===== config.mk =====
export PLATFORM = ihp-sg13g2
export DESIGN_NAME = ucie_sb_tx_serializer
export DESIGN_NICKNAME = d
export VERILOG_FILES = /design/src/rtl/ucie_sb_tx_serializer.sv
export SDC_FILE = /design/constraint.sdc
export NUM_CORES = 1
export LEC_CHECK = 0
export BUFFER_PORTS_ARGS = -buffer_cell sg13g2_buf_2
export CAP_MARGIN = 0
export CORE_AREA = 20 20 153 170
export DETAILED_ROUTE_END_ITERATION = 10
export DIE_AREA = 0 0 173 190
export MAX_ROUTING_LAYER = Metal4
export PLACE_DENSITY = 0.84
export SYNTH_ARGS = -nofsm -noshare
export SYNTH_HDL_FRONTEND = slang
export SYNTH_SLANG_ARGS = --single-unit

===== constraint.sdc =====
create_clock -name clk -period 2.3 [get_ports clk]
set_input_delay 0.23 -clock clk [delete_from_list [all_inputs] [get_ports clk]]
set_output_delay 0.23 -clock clk [all_outputs]
set_load 0.1 [all_outputs]

===== src/rtl/ucie_sb_tx_serializer.sv =====
// ---------------------------------------------------------------------------
// ucie_sb_tx_serializer
//
// Turns parallel sideband packets into the source-synchronous SBTX_CLK /
// SBTX_DATA pair. clk runs at twice the sideband bit rate, so one UI is two
// clk cycles: phase 0 presents the bit with the clock low, phase 1 raises the
// clock with the data held. Every packet is followed by a gap of 2*GAP_UI
// clk cycles with clock and data low.
//
// Handshake: a packet is transferred when in_valid && in_ready at a clk
// posedge and flush is low. in_ready is a register equal to !buf_valid, so
// there is no same-cycle bypass; in_valid may be held while in_ready is low
// and in_data must stay stable until the transfer. A flush in the same cycle
// wins and the offered packet is not taken.
//
// Ports:
//   clk        core clock (2x sideband bit rate)
//   reset_n    asynchronous active-low reset
//   in_valid   upstream packet valid
//   in_ready   upstream ready (registered)
//   in_data    packet payload, bit 0 transmitted first
//   flush      synchronous abort of the shifting and the buffered packet
//   SBTX_CLK   serial sideband clock
//   SBTX_DATA  serial sideband data
//   busy       state != IDLE or the holding buffer is full
//   pkt_done   one-cycle pulse in the first gap cycle after a full packet
//   state_dbg  current FSM state (IDLE=0, SHIFT=1, GAP=2)
// ---------------------------------------------------------------------------
module ucie_sb_tx_serializer #(
   parameter int PKT_W  = 64,
   parameter int GAP_UI = 32
) (
   input  logic             clk,
   input  logic             reset_n,
   input  logic             in_valid,
   output logic             in_ready,
   input  logic [PKT_W-1:0] in_data,
   input  logic             flush,
   output logic             SBTX_CLK,
   output logic             SBTX_DATA,
   output logic             busy,
   output logic             pkt_done,
   output logic [1:0]       state_dbg
);

   localparam int BW = $clog2(PKT_W);
   localparam int GW = $clog2(2*GAP_UI+1);
   localparam logic [GW-1:0] GAP_LOAD = GW'(2*GAP_UI);
   localparam logic [BW-1:0] LAST_BIT = BW'(PKT_W-1);

   typedef enum logic [1:0] {
      IDLE  = 2'd0,
      SHIFT = 2'd1,
      GAP   = 2'd2
   } state_t;

   state_t           state;
   logic             buf_valid;
   logic [PKT_W-1:0] buf_data;
   logic [PKT_W-1:0] shift_q;
   logic [BW-1:0]    bit_cnt;
   logic [GW-1:0]    gap_cnt;
   logic             phase;
   logic             done_pend;

   logic accept;
   logic gap_last;
   logic load;
   logic buf_valid_nx;

   assign state_dbg = state;

   // Helper decodes shared by the buffer and the FSM. accept and load are
   // mutually exclusive because in_ready mirrors !buf_valid.
   always_comb begin
      accept       = in_valid && in_ready && !flush;
      gap_last     = (gap_cnt <= GW'(1));
      load         = 1'b0;
      buf_valid_nx = buf_valid;
      if (!flush && buf_valid &&
          ((state == IDLE) || ((state == GAP) && gap_last)))
         load = 1'b1;
      if (flush)
         buf_valid_nx = 1'b0;
      else if (accept)
         buf_valid_nx = 1'b1;
      else if (load)
         buf_valid_nx = 1'b0;
   end

   always_ff @(posedge clk or negedge reset_n) begin
      if (!reset_n) begin
         state     <= IDLE;
         buf_valid <= 1'b0;
         buf_data  <= '0;
         shift_q   <= '0;
         bit_cnt   <= '0;
         gap_cnt   <= '0;
         phase     <= 1'b0;
         done_pend <= 1'b0;
         in_ready  <= 1'b1;
         SBTX_CLK  <= 1'b0;
         SBTX_DATA <= 1'b0;
         busy      <= 1'b0;
         pkt_done  <= 1'b0;
      end else begin
         buf_valid <= buf_valid_nx;
         in_ready  <= !buf_valid_nx;
         if (accept)
            buf_data <= in_data;

         pkt_done  <= 1'b0;
         done_pend <= 1'b0;

         // Loading can happen from IDLE or at gap expiry; the outputs of
         // this edge are still the low idle/gap levels set below.
         if (load) begin
            shift_q <= buf_data;
            bit_cnt <= '0;
            phase   <= 1'b0;
            state   <= SHIFT;
         end

         case (state)
            IDLE: begin
               SBTX_CLK  <= 1'b0;
               SBTX_DATA <= 1'b0;
               busy      <= load || buf_valid_nx;
            end

            SHIFT: begin
               busy <= 1'b1;
               if (flush) begin
                  // Abort: drop the clock/data now and still honour a
                  // full gap before anything else may be sent.
                  SBTX_CLK  <= 1'b0;
                  SBTX_DATA <= 1'b0;
                  gap_cnt   <= GAP_LOAD;
                  state     <= GAP;
               end else if (!phase) begin
                  SBTX_CLK  <= 1'b0;
                  SBTX_DATA <= shift_q[0];
                  phase     <= 1'b1;
               end else begin
                  SBTX_CLK  <= 1'b1;
                  SBTX_DATA <= shift_q[0];
                  phase     <= 1'b0;
                  shift_q   <= shift_q >> 1;
                  if (bit_cnt == LAST_BIT) begin
                     gap_cnt   <= GAP_LOAD;
                     done_pend <= 1'b1;
                     state     <= GAP;
                  end else begin
                     bit_cnt <= bit_cnt + BW'(1);
                  end
               end
            end

            GAP: begin
               SBTX_CLK  <= 1'b0;
               SBTX_DATA <= 1'b0;
               // done_pend lands pkt_done in the first gap cycle only.
               pkt_done  <= done_pend;
               if (gap_last) begin
                  if (!load)
                     state <= IDLE;
                  busy <= load || buf_valid_nx;
               end else begin
                  gap_cnt <= gap_cnt - GW'(1);
                  busy    <= 1'b1;
               end
            end

            default: begin
               SBTX_CLK  <= 1'b0;
               SBTX_DATA <= 1'b0;
               busy      <= buf_valid_nx;
               state     <= IDLE;
            end
         endcase
      end
   end

endmodule


; Yosys cells after proc, flatten, opt, wreduce, memory -nomap -nowiden
; Cells that the tools add are included.
[totals]
register_bits = 151
latch_bits = 0
mem_bits_rw = 0
romBits = 0
input_bits = 68
out_inout_bits = 7
elab_cells = 75
n_memories = 0
[classes]
add_sub_neg = 2
mul = 0
div_mod_pow = 0
order_cmp = 1
eq_ne = 6
shifts = 0
mux = 41
bitwise = 0
reduce_logical = 12
[op_table]
columns = cell, n
row1 = two-way mux 64 bit, 4
row2 = two-way mux 6 bit, 5
row3 = two-way mux 7 bit, 4
row4 = two-way mux 1 bit, 19
row5 = case mux 7 bit (2 select lines), 1
row6 = two-way mux 2 bit, 6
row7 = "<= comparator 7 x 1 -> 1 bit, second input constant", 1
row8 = "subtractor 7 x 1 -> 7 bit, second input constant", 1
row9 = "adder 6 x 1 -> 6 bit, second input constant", 1
row10 = "== test 6 bit, second input constant", 1
row11 = "inequality test 3 bit, second input constant", 2
row12 = case mux 2 bit (3 select lines), 1
row13 = logical AND 1 bit, 5
row14 = AND reduction 4 bit, 1
row15 = case mux 1 bit (3 select lines), 1
row16 = "== test 2 x 1 -> 1 bit, second input constant", 1
row17 = "== test 2 bit, second input constant", 1
row18 = zero test 1 bit, 2
row19 = zero test 2 bit, 1
row20 = logical OR 1 bit, 2
row21 = "inequality test 2 bit, second input constant", 1
row22 = nonzero test 2 bit, 1

; Longest topological paths before layout
; Gate-level depths: netlist of run 1.
[depth]
word_depth = 11
ltp_mapped = 9
depth_no_buf = 7

; Worst setup path before layout of run 1
; OpenSTA, ideal clock, no wires.
[synth_path]
path_kind = register -> register
from = reg state[1] (netlist: state_dbg[1])
to = reg shift_q[48]
setup_time_ns = 0.127
t_arrival_ns = 1.282
required_time_ns = 2.173
setup_slack_ns = 0.891
path_stages_with_launch = 9
path_buffers = 3
path_cell_list = dfrbpq_1 > buf_4 > nand2b_1 > nor2_2 > nand2_2 > buf_2 > buf_2 > nand2_1 > o21ai_1
[synth_via]
elab_chain_len = 9
elab_cells_between_ends = 11
classes_between = 2 x eq/ne / 5 x mux / 4 x reduce/logical
[synth_rtl]
columns = element, line_no
row1 = start: declaration, 57  ; state_t state;
row2 = start signal: assignment, 93  ; state <= IDLE;
row3 = start signal: assignment, 121  ; state <= SHIFT;
row4 = start signal: assignment, 139  ; state <= GAP;
row5 = == test 2 bit, 81  ; ((state == IDLE) || ((state == GAP) && gap_last)))
row6 = logical AND 1 bit, 81
row7 = logical OR 1 bit, 81
row8 = logical AND 1 bit, 80  ; if (!flush && buf_valid &&
row9 = two-way mux 1 bit, 80
row10 = two-way mux 64 bit, 117  ; if (load) begin
row11 = two-way mux 64 bit, 140  ; end else if (!phase) begin
row12 = two-way mux 64 bit, 133  ; if (flush) begin
row13 = two-way mux 64 bit *, 124  ; case (state)
row14 = end signal: assignment, 118  ; shift_q <= buf_data;
row15 = end signal: assignment, 148  ; shift_q <= shift_q >> 1;
row16 = end: declaration, 60  ; logic [PKT_W-1:0] shift_q;
; Mark *: on every way between the ends. The rest lies on a longest branch, timed or not.
; A chain may end at the register's enable or synchronous reset.

; Worst setup path after layout of run 1
[layout_path]
from = reg gap_cnt[3]
to = reg shift_q[42]
[layout_via]
elab_chain_len = 9
[layout_rtl]
columns = element, line_no
row1 = start: declaration, 62  ; logic [GW-1:0] gap_cnt;
row2 = start signal: assignment, 169  ; gap_cnt <= gap_cnt - GW'(1);
row3 = <= comparator 7 x 1 -> 1 bit *, 77  ; gap_last = (gap_cnt <= GW'(1));
row4 = logical AND 1 bit *, 81
row5 = logical OR 1 bit *, 81
row6 = logical AND 1 bit *, 80
row7 = two-way mux 1 bit *, 80
row8 = two-way mux 64 bit *, 117
row9 = two-way mux 64 bit, 140
row10 = two-way mux 64 bit, 133
row11 = two-way mux 64 bit *, 124
; Marks and branches as above.

==> flow_metrics.tcl, run 1 <==
set metrics [dict create \
    crit_fanout 8 \
    track_usage_pct 11.8 \
    cp_num_buf_inv 3 \
    r2r_end "shift_q[42]" \
    cts_made_buffers 49 \
    clkPwrFrac_pct 41.3 \
    path_cells "nor4_2 -> nand2_2 -> a21oi_2 -> buf_1 -> buf_1 -> buf_1 -> a22oi_1 -> o21ai_1" \
    power.density_nw_per_um2 513 \
    dpl.hpwl_um 14400 \
    synth_top_area_share_pct 64.5 \
    cts-root-buf "buf_8" \
    via_per_inst 6.70 \
    outcome "finished with violations" \
    cts_resized 0 \
    placedCellCount 654 \
    swShare_pct 15.2 \
    crit_path_top_delay_cell "a21oi_2" \
    rsz0062_at_grt "false" \
    diodes 0 \
    htreeDepth 5 \
    drt_first_pass_iters 4 \
    start_kind "flop" \
    worstMarginPinSlew_ns 0.460 \
    grt_pass1_wl_um 32500 \
    ys_types 29 \
    internal_power_mw 6.07 \
    grt_pass1_vias 4869 \
    crit_top_cell "buf_1" \
    final-instance-count-excl-fill 712 \
    wirelength_um 20600 \
    synth_top_cell_by_area "dfrbpq_1" \
    synth.area.top_cells "dfrbpq_1 64%, mux2_1 10%, o21ai_1 6.6%, a22oi_1 6.0%, nand2_1 4.7%" \
    drcViolationCount 0 \
    r2r-start "gap_cnt[3]" \
    total_power_mw 7.15 \
    grt_max_degree 17 \
    worstRegToRegCells 8 \
    vias 4769 \
    drv_fanout 1 \
    postSynthAreaPerCell_sq_um 21.3 \
    port_buffers 74 \
    cp.required_ns 2.53 \
    min_path_type "input pin to flop" \
    arrival_ns 1.90 \
    cts-hold-fix-buffers 0 \
    syn2layout_area_growth_pct 21.5 \
    holdPathStages 2 \
    setup.worst_path.class "flop to flop" \
    cts_tree "built" \
    power_switching_mw 1.09 \
    synthCells 539 \
    min_period_ns 1.67 \
    p_comb_share_pct 3.8 \
    max_stage_delay_ns 0.23 \
    yosys_warnings 1 \
    syn_area_sq_um 11500 \
    fp.dieW_um 173 \
    dieArea_sq_um 32900 \
    max-slew-margin-rel_pct 81.6 \
    drive_above_1_share_pct 18.5 \
    fin_nets 773 \
    ir_drop_mv 3.61 \
    cts.sinks 151 \
    clock.fmax_mhz 599 \
    pwr-share-seq_pct 54.9 \
    clk_pin_slew_worst_paths_ns 0.02 \
    finalCritPeriodShare_pct 72.6 \
    synth_ff_type "dfrbpq_1" \
    worstHoldStart "in_data[62]" \
    first_iter_violations 254 \
    seq_area_frac_synth_pct 64.5 \
    finalMaxSlewViolations 0 \
    start_util_pct 60.3 \
    clock_path_buffers 3 \
    core_area_sq_um 19000 \
    synth_fp_nets 607 \
    min_delay_worst_endpoint "buf_data[62]" \
    r2r_slack_ns 0.63 \
    critPathTopFamily "buffers and inverters" \
    leakagePower_nw 437 \
    rows 38 \
    ys_ff_latch 151 \
    timing.setup.tns_ns 0 \
    overflow 0 \
    max_cap_viol_count 0 \
    routedWlPerCell_um 28.9 \
    insertion_delay_ns 0.37 \
    antenna_left 0 \
    crit_path_end_kind "flop" \
    gp_congestion 0.640 \
    skew_ns 0.00890 \
    cts_setup_buffers 0 \
    n_tap_cell 0 \
    synth_common_cells "151 x dfrbpq_1, 84 x o21ai_1, 75 x nand2_1, 64 x mux2_1, 63 x a22oi_1" \
    dp_slack_ns 0.691 \
    setup_ws_ns 0.630 \
    boundaryPins 75 \
    violations "fanout limit" \
    antenna_found_initial 0 \
    synthMostInstantiatedCell "dfrbpq_1" \
    finalSetupViolCount 0 \
    hold_viol 0 \
    die_y_um 190 \
]
[sequential cells by signal (all words and copies together) (netlist names)]
| name | flops |
|---|---|
| buf_data | 64 |
| shift_q | 64 |
| gap_cnt | 7 |
| bit_cnt | 6 |
| state_dbg | 2 |
| SBTX_CLK | 1 |
| SBTX_DATA | 1 |
| buf_valid | 1 |
| busy | 1 |
| done_pend | 1 |
| in_ready | 1 |
| phase | 1 |
| pkt_done | 1 |
[layout make-up]
class | instances | area [sq um]
flip-flops and latches | 151 | 7400
fillers | 741 | 5090
multi-input cells | 339 | 3680
clock buffers | 49 | 1500
repair buffers | 153 | 1250
inverters | 11 | 65.3
clock inverters | 9 | 49.0
[logic make-up (layout without fill, tap and decap cells)]
family	count (synthesis)	after routing	share of synthesized area, %
AO/OA/AOI/OAI	157	157	13.5
XOR/XNOR	1	1	0.127
AND/OR/NAND/NOR	117	117	8.27
buffers and inverters	49	222	3.51
multiplexers	64	64	10.1
flip-flops	151	151	64.5
[worst max path at each step]
stage,startpoint,end,cells past startpoint
final,gap_cnt[3],shift_q[42],8
after CTS,gap_cnt[3],shift_q[20],8
after global routing,gap_cnt[3],shift_q[54],8
after global placement,flush,buf_data[43],5
after floorplan,state_dbg[1],shift_q[48],8
after detailed placement,gap_cnt[3],shift_q[54],8
[layout by cell type, fill, tap and decap left out, types with 5 or more instances in the layout]
master    instances
o21ai_1          84
nand3_1          10
a21oi_1           7
buf_1            77
buf_8            33
buf_2            76
nand2b_1          5
inv_1            19
buf_16           16
a22oi_1          63
nor2_1            9
mux2_1           64
dfrbpq_1        151
nand2_1          75
and2_1            5
[through the flow]
step | area (sq um) | hold WS, ns | utilization [%]
after floorplan | 11500 | 0.244 | -
after global placement | 12400 | 0.249 | 65.1
after detailed placement | 12400 | 0.260 | 65.1
after CTS | 13900 | 0.0325 | 73.3
after global routing | 13900 | 0.0179 | 73.3
final | 13900 | 0.0526 | 73.3
[power groups by stage]
| stage | Clock (mW) | Combinational, mW | Sequential [mW] |
|---|---|---|---|
| final | 2.96 | 0.269 | 3.93 |
| after global routing | 3.09 | 0.291 | 3.95 |
| after CTS | 2.98 | 0.270 | 3.93 |
| after detailed placement | 0 | 0.268 | 3.95 |
| after global placement | 0 | 0.257 | 3.95 |
| after floorplan | 0 | 0.164 | 3.91 |
[per-layer routing]
metal	routed length, um	part of all wire (%)	track usage (%)	up-vias
Metal1	-	-	-	2391
Metal2	11500	56	23.2	2216
Metal3	8110	39	11.9	162
Metal4	931	4.5	0.221	0
Metal5	0	0	-	-
No activity file was read; power rests on OpenSTA's default activity.
==> run 2, diff against run 1 <==
--- a/config.mk
+++ b/config.mk
@@ -7,11 +7,11 @@
 export LEC_CHECK = 0
 export BUFFER_PORTS_ARGS = -buffer_cell sg13g2_buf_2
 export CAP_MARGIN = 0
-export CORE_AREA = 20 20 153 170
+export CORE_AREA = 20 20 163 180
 export DETAILED_ROUTE_END_ITERATION = 10
-export DIE_AREA = 0 0 173 190
+export DIE_AREA = 0 0 183 200
 export MAX_ROUTING_LAYER = Metal4
-export PLACE_DENSITY = 0.84
+export PLACE_DENSITY = 0.77
 export SYNTH_ARGS = -nofsm -noshare
 export SYNTH_HDL_FRONTEND = slang
 export SYNTH_SLANG_ARGS = --single-unit
==> constraint.sdc (replaced) <==
create_clock -name clk -period 1.5 [get_ports clk]
set_input_delay 0.15 -clock clk [delete_from_list [all_inputs] [get_ports clk]]
set_output_delay 0.15 -clock clk [all_outputs]
set_load 0.1 [all_outputs]
==> run 2 against run 1 <==
The run still ends with fanout limit unresolved. Via count is 6.0% higher. Critical path depth stayed put. Clock skew fell by 0.00088 ns. Clock power up 54%. First-iteration DRC count grew 29%. Global-route usage shrank 0.42 points. Final cell count increased by 12%. Setup slack worse by 0.53 ns. Critical endpoint is now shift_q[2]. Largest power group unchanged.
==> flow_metrics.tcl, run 2 (synthesis results as in run 1) <==
set metrics [dict create \
    min_period_ns 1.40 \
    start_util_pct 51.9 \
    clock.fmax_mhz 715 \
    dpl.hpwl_um 14900 \
    mostFrequentLayoutCells "151 x dfrbpq_1, 89 x buf_2, 84 x o21ai_1" \
    finalSetupViolCount 0 \
    htreeDepth 5 \
    setup.worst_path.class "flop to flop" \
    grt_pass1_wl_um 35000 \
    hold_viol 0 \
    cp.required_ns 1.73 \
    crit_fanout 8 \
    wl_metal3_um 8580 \
    leakagePower_nw 569 \
    drive_above_1_share_pct 19.6 \
    top_layer "Metal4" \
    finalMaxSlewViolations 0 \
    dp_slack_ns 0.163 \
    cts-root-buf "buf_8" \
    diodes 0 \
    via_per_inst 6.37 \
    fp.dieW_um 183 \
    internal_power_mw 9.40 \
    antenna_left 0 \
    clk_pin_slew_worst_paths_ns 0.02 \
    crit_path_end_kind "flop" \
    wl_metal2_um 12200 \
    cts_made_buffers 49 \
    clkPwrFrac_pct 41.0 \
    p_comb_share_pct 4.7 \
    overflow 0 \
    timing.setup.tns_ns 0 \
    violations "fanout limit" \
    antenna_found_initial 0 \
    vias 5056 \
    multi_input_area_sq_um 3680 \
    worstMarginPinSlew_ns 0.289 \
    ir_drop_mv 8.22 \
    die_y_um 200 \
    max-slew-margin-rel_pct 88.5 \
    cts-hold-fix-buffers 64 \
    gp_congestion 0.635 \
    min_path_type "input pin to flop" \
    boundaryPins 75 \
    swShare_pct 15.3 \
    drt_first_pass_iters 4 \
    fin_nets 855 \
    start_kind "flop" \
    cts_resized 0 \
    fillCellCount 914 \
    metal4_length_um 932 \
    arrival_ns 1.63 \
    regArea_sq_um 7400 \
    drv_fanout 1 \
    max_cap_viol_count 0 \
    routedWlPerCell_um 27.4 \
    syn2layout_area_growth_pct 33.3 \
    power_switching_mw 1.70 \
    final_common_cell "dfrbpq_1" \
    pwr-share-seq_pct 54.3 \
    dieArea_sq_um 36600 \
    rsz0062_at_grt "false" \
    rows 41 \
    track_usage_pct 11.4 \
    grt_pass1_vias 5280 \
    skew_ns 0.00803 \
    outcome "finished with violations" \
    cts_setup_buffers 0 \
    power.density_nw_per_um2 725 \
    insertion_delay_ns 0.37 \
    reg_top3 "buf_data: 64 flops, shift_q: 64 flops, gap_cnt: 7 flops" \
    n_tap_cell 0 \
    first_iter_violations 328 \
    grt_max_degree 17 \
    finalCritPeriodShare_pct 93.3 \
    drcViolationCount 0 \
    cts_tree "built" \
    clock_path_buffers 3 \
    setup_ws_ns 0.100 \
    core_area_sq_um 22100 \
    wirelength_um 21700 \
    port_buffers 74 \
    cts.sinks 151 \
    final_util_pct 69.3 \
]
==> run 2: power by group through the flow <==
stage | clock network [mW] | logic (mW) | registers, mW
finish | 4.55 | 0.526 | 6.02
global route | 4.77 | 0.568 | 6.05
CTS | 4.58 | 0.521 | 6.03
detailed placement | 0 | 0.417 | 6.06
global placement | 0 | 0.401 | 6.06
floorplan | 0 | 0.251 | 5.99
==> run 2: worst paths after layout <==
path / from / endpoint / slack [ns] / depth (start not counted)
min in group asynchronous: reset_n / shift_q[35] / 0.11 / 2
worst max-delay path: state_dbg[1] / shift_q[2] / 0.10 / 8
worst min-delay path: flush / SBTX_DATA / 0.04 / 3
worst max register to register: state_dbg[1] / shift_q[2] / 0.10 / 8
worst min register to register: shift_q[0] / SBTX_DATA / 0.27 / 1
max in group asynchronous: reset_n / buf_data[3] / 0.92 / 3
==> run 2: routing by layer <==
layer	GRT usage (%)	vias to the layer above
Metal1	-	2551
Metal2	22.7	2345
Metal3	11.2	160
Metal4	0.299	0
Metal5	-	-
==> run 2: final cells by class <==
| cell class | instances | share of cell area, % |
|---|---|---|
| clock buffers | 49 | 9.83 |
| flip-flops and latches | 151 | 48.3 |
| repair buffers | 235 | 17.1 |
| clock inverters | 9 | 0.320 |
| inverters | 11 | 0.427 |
| multi-input cells | 339 | 24.0 |
==> run 2: stage by stage <==
step / cells / power (mW) / area, sq um / hold slack [ns]
floorplan: 539 / 6.25 / 11500 / 0.244
global placement: 672 / 6.46 / 12700 / 0.257
detailed placement: 672 / 6.48 / 12700 / 0.265
CTS: 794 / 11.1 / 15300 / 0.0158
global route: 794 / 11.4 / 15300 / 0.0102
finish: 794 / 11.1 / 15300 / 0.0444
==> run 2: critical path, cell delays in order (launching register included) <==
cell and delay, ns:
dfrbpq_1 0.24, nand2b_1 0.18, nor2_2 0.15, nand2_2 0.13, inv_4 0.06, buf_2 0.12
buf_1 0.19, a22oi_1 0.12, o21ai_1 0.06
==> run 3, diff against run 2 <==
--- a/config.mk
+++ b/config.mk
@@ -7,9 +7,9 @@
 export LEC_CHECK = 0
 export BUFFER_PORTS_ARGS = -buffer_cell sg13g2_buf_2
 export CAP_MARGIN = 0
-export CORE_AREA = 20 20 163 180
+export CORE_AREA = 18 18 161 178
 export DETAILED_ROUTE_END_ITERATION = 10
-export DIE_AREA = 0 0 183 200
+export DIE_AREA = 0 0 179 196
 export MAX_ROUTING_LAYER = Metal4
 export PLACE_DENSITY = 0.77
 export SYNTH_ARGS = -nofsm -noshare
==> run 3 against run 2 <==
The flow still finishes with violations (fanout limit). Clock power barely moved. Global-route usage rose by 0.12 points. Critical path depth unchanged. Routed wire length fell by 0.64%. Core utilization is 2.1 points lower. Setup slack hardly changed. Combinational power rose by 1%. Sequential share of layout area grew 0.31 points.
==> flow_metrics.tcl, run 3 (synthesis results as in run 1) <==
set metrics [dict create \
    syn2layout_area_growth_pct 32.5 \
    skew_ns 0.00914 \
    worstRegToRegCells 8 \
    cts-root-buf "buf_8" \
    max-slew-margin-rel_pct 90.6 \
    fin_nets 853 \
    clock_path_buffers 3 \
    start_util_pct 50.7 \
    grt_pass1_wl_um 34200 \
    finalCritPeriodShare_pct 93.3 \
    ir_drop_mv 15.3 \
    final_common_cell "dfrbpq_1" \
    port_buffers 74 \
    holdPathStages 3 \
    reg_top3 "buf_data: 64 flops, shift_q: 64 flops, gap_cnt: 7 flops" \
    routedWlPerCell_um 27.3 \
    start_kind "flop" \
    mostFrequentLayoutCells "151 x dfrbpq_1, 89 x buf_2, 84 x o21ai_1" \
    crit_path_end_kind "flop" \
    leakagePower_nw 609 \
    wirelength_um 21600 \
    n_tap_cell 0 \
    dpl_cell_area_sq_um 12600 \
    rows 42 \
    core_area_sq_um 22600 \
    drive_above_1_share_pct 19.2 \
    diodes 0 \
    max_cap_viol_count 0 \
    gp_congestion 0.639 \
    arrival_ns 1.62 \
    timing.setup.tns_ns 0 \
    placedCellCount 668 \
    boundaryPins 75 \
    track_usage_pct 11.5 \
    antenna_found_initial 0 \
    rsz0062_at_grt "false" \
    min_period_ns 1.40 \
    antenna_left 0 \
    cp.required_ns 1.72 \
    final-instance-count-excl-fill 792 \
    dp_slack_ns 0.0735 \
    wl_metal3_um 8440 \
    worstMarginPinSlew_ns 0.236 \
    setup_ws_ns 0.100 \
    grt_pass1_vias 5094 \
    total_power_mw 11.1 \
    crit_fanout 8 \
    drv_fanout 1 \
    insertion_delay_ns 0.37 \
    violations "fanout limit" \
    cts_made_buffers 49 \
    vias 4992 \
    power.density_nw_per_um2 731 \
    min_path_type "input pin to flop" \
    outcome "finished with violations" \
    drt_first_pass_iters 5 \
    cts_tree "built" \
    hold_viol 0 \
    htreeDepth 5 \
    die_y_um 196 \
    drcViolationCount 0 \
    grt_max_degree 17 \
    dpl.hpwl_um 14600 \
    setup.worst_path.class "flop to flop" \
    finalMaxSlewViolations 0 \
    clock.fmax_mhz 714 \
    clk_pin_slew_worst_paths_ns 0.03 \
    via_per_inst 6.30 \
    fp.dieW_um 179 \
    dieArea_sq_um 35100 \
    wl_metal2_um 12400 \
    overflow 0 \
    first_iter_violations 401 \
    final_cell_area_sq_um 15200 \
    finalSetupViolCount 0 \
    cts.sinks 151 \
    metal4_length_um 775 \
]
[run 3: cell types whose count changed in the layout (fill, tap and decap cells not counted)]
cell   change
buf_8      -6
buf_4      +2
buf_1      +2
[run 3: worst paths after layout]
kind	to	startpoint	slack, ns
worst max-delay path	shift_q[9]	state_dbg[1]	0.10
worst min-delay path	SBTX_DATA	flush	0.06
worst max register to register	shift_q[9]	state_dbg[1]	0.10
worst min register to register	pkt_done	done_pend	0.27
max in group asynchronous	shift_q[14]	reset_n	0.91
min in group asynchronous	buf_data[23]	reset_n	0.13
[run 3: area by class of cell]
cell class	count	area [sq um]
clock buffers	49	1500
flip-flops and latches	151	7400
inverters	11	65.3
multi-input cells	339	3680
repair buffers	233	2510
fillers	963	7430
clock inverters	9	49.0
[run 3: layer usage]
layer   up-vias  part of all wire (%)  track usage [%]
Metal2     2313                    57             22.6
Metal1     2557                     -                -
Metal4        0                   3.6           0.0751
Metal5        -                     0                -
Metal3      122                    39             11.7
[run 3: stage by stage]
stage,hold slack (ns),utilization (%)
floorplan,0.244,-
global placement,0.257,55.6
detailed placement,0.261,55.6
CTS,0.0333,67.1
global route,0.0458,67.2
finish,0.0550,67.2
[run 3: repair_timing]
item,4_1_cts,5_1_grt
resized for setup,0,2
endpoints found under the setup margin,0,29
setup buffers,0,2
hold endpoints to repair,64,0
hold buffers,64,0
[run 3: critical path, cell delays in order, from the launching register on]
cell	delay (ns)
dfrbpq_1	0.26
nand2b_1	0.15
nor2_2	0.08
nand2_2	0.07
buf_4	0.12
buf_1	0.17
buf_1	0.16
nand2_1	0.11
o21ai_1	0.13
[run 3: where the power goes]
group	switching [mW]	internal [mW]
combinational	0.177	0.355
clock	1.39	3.17
sequential	0.151	5.87
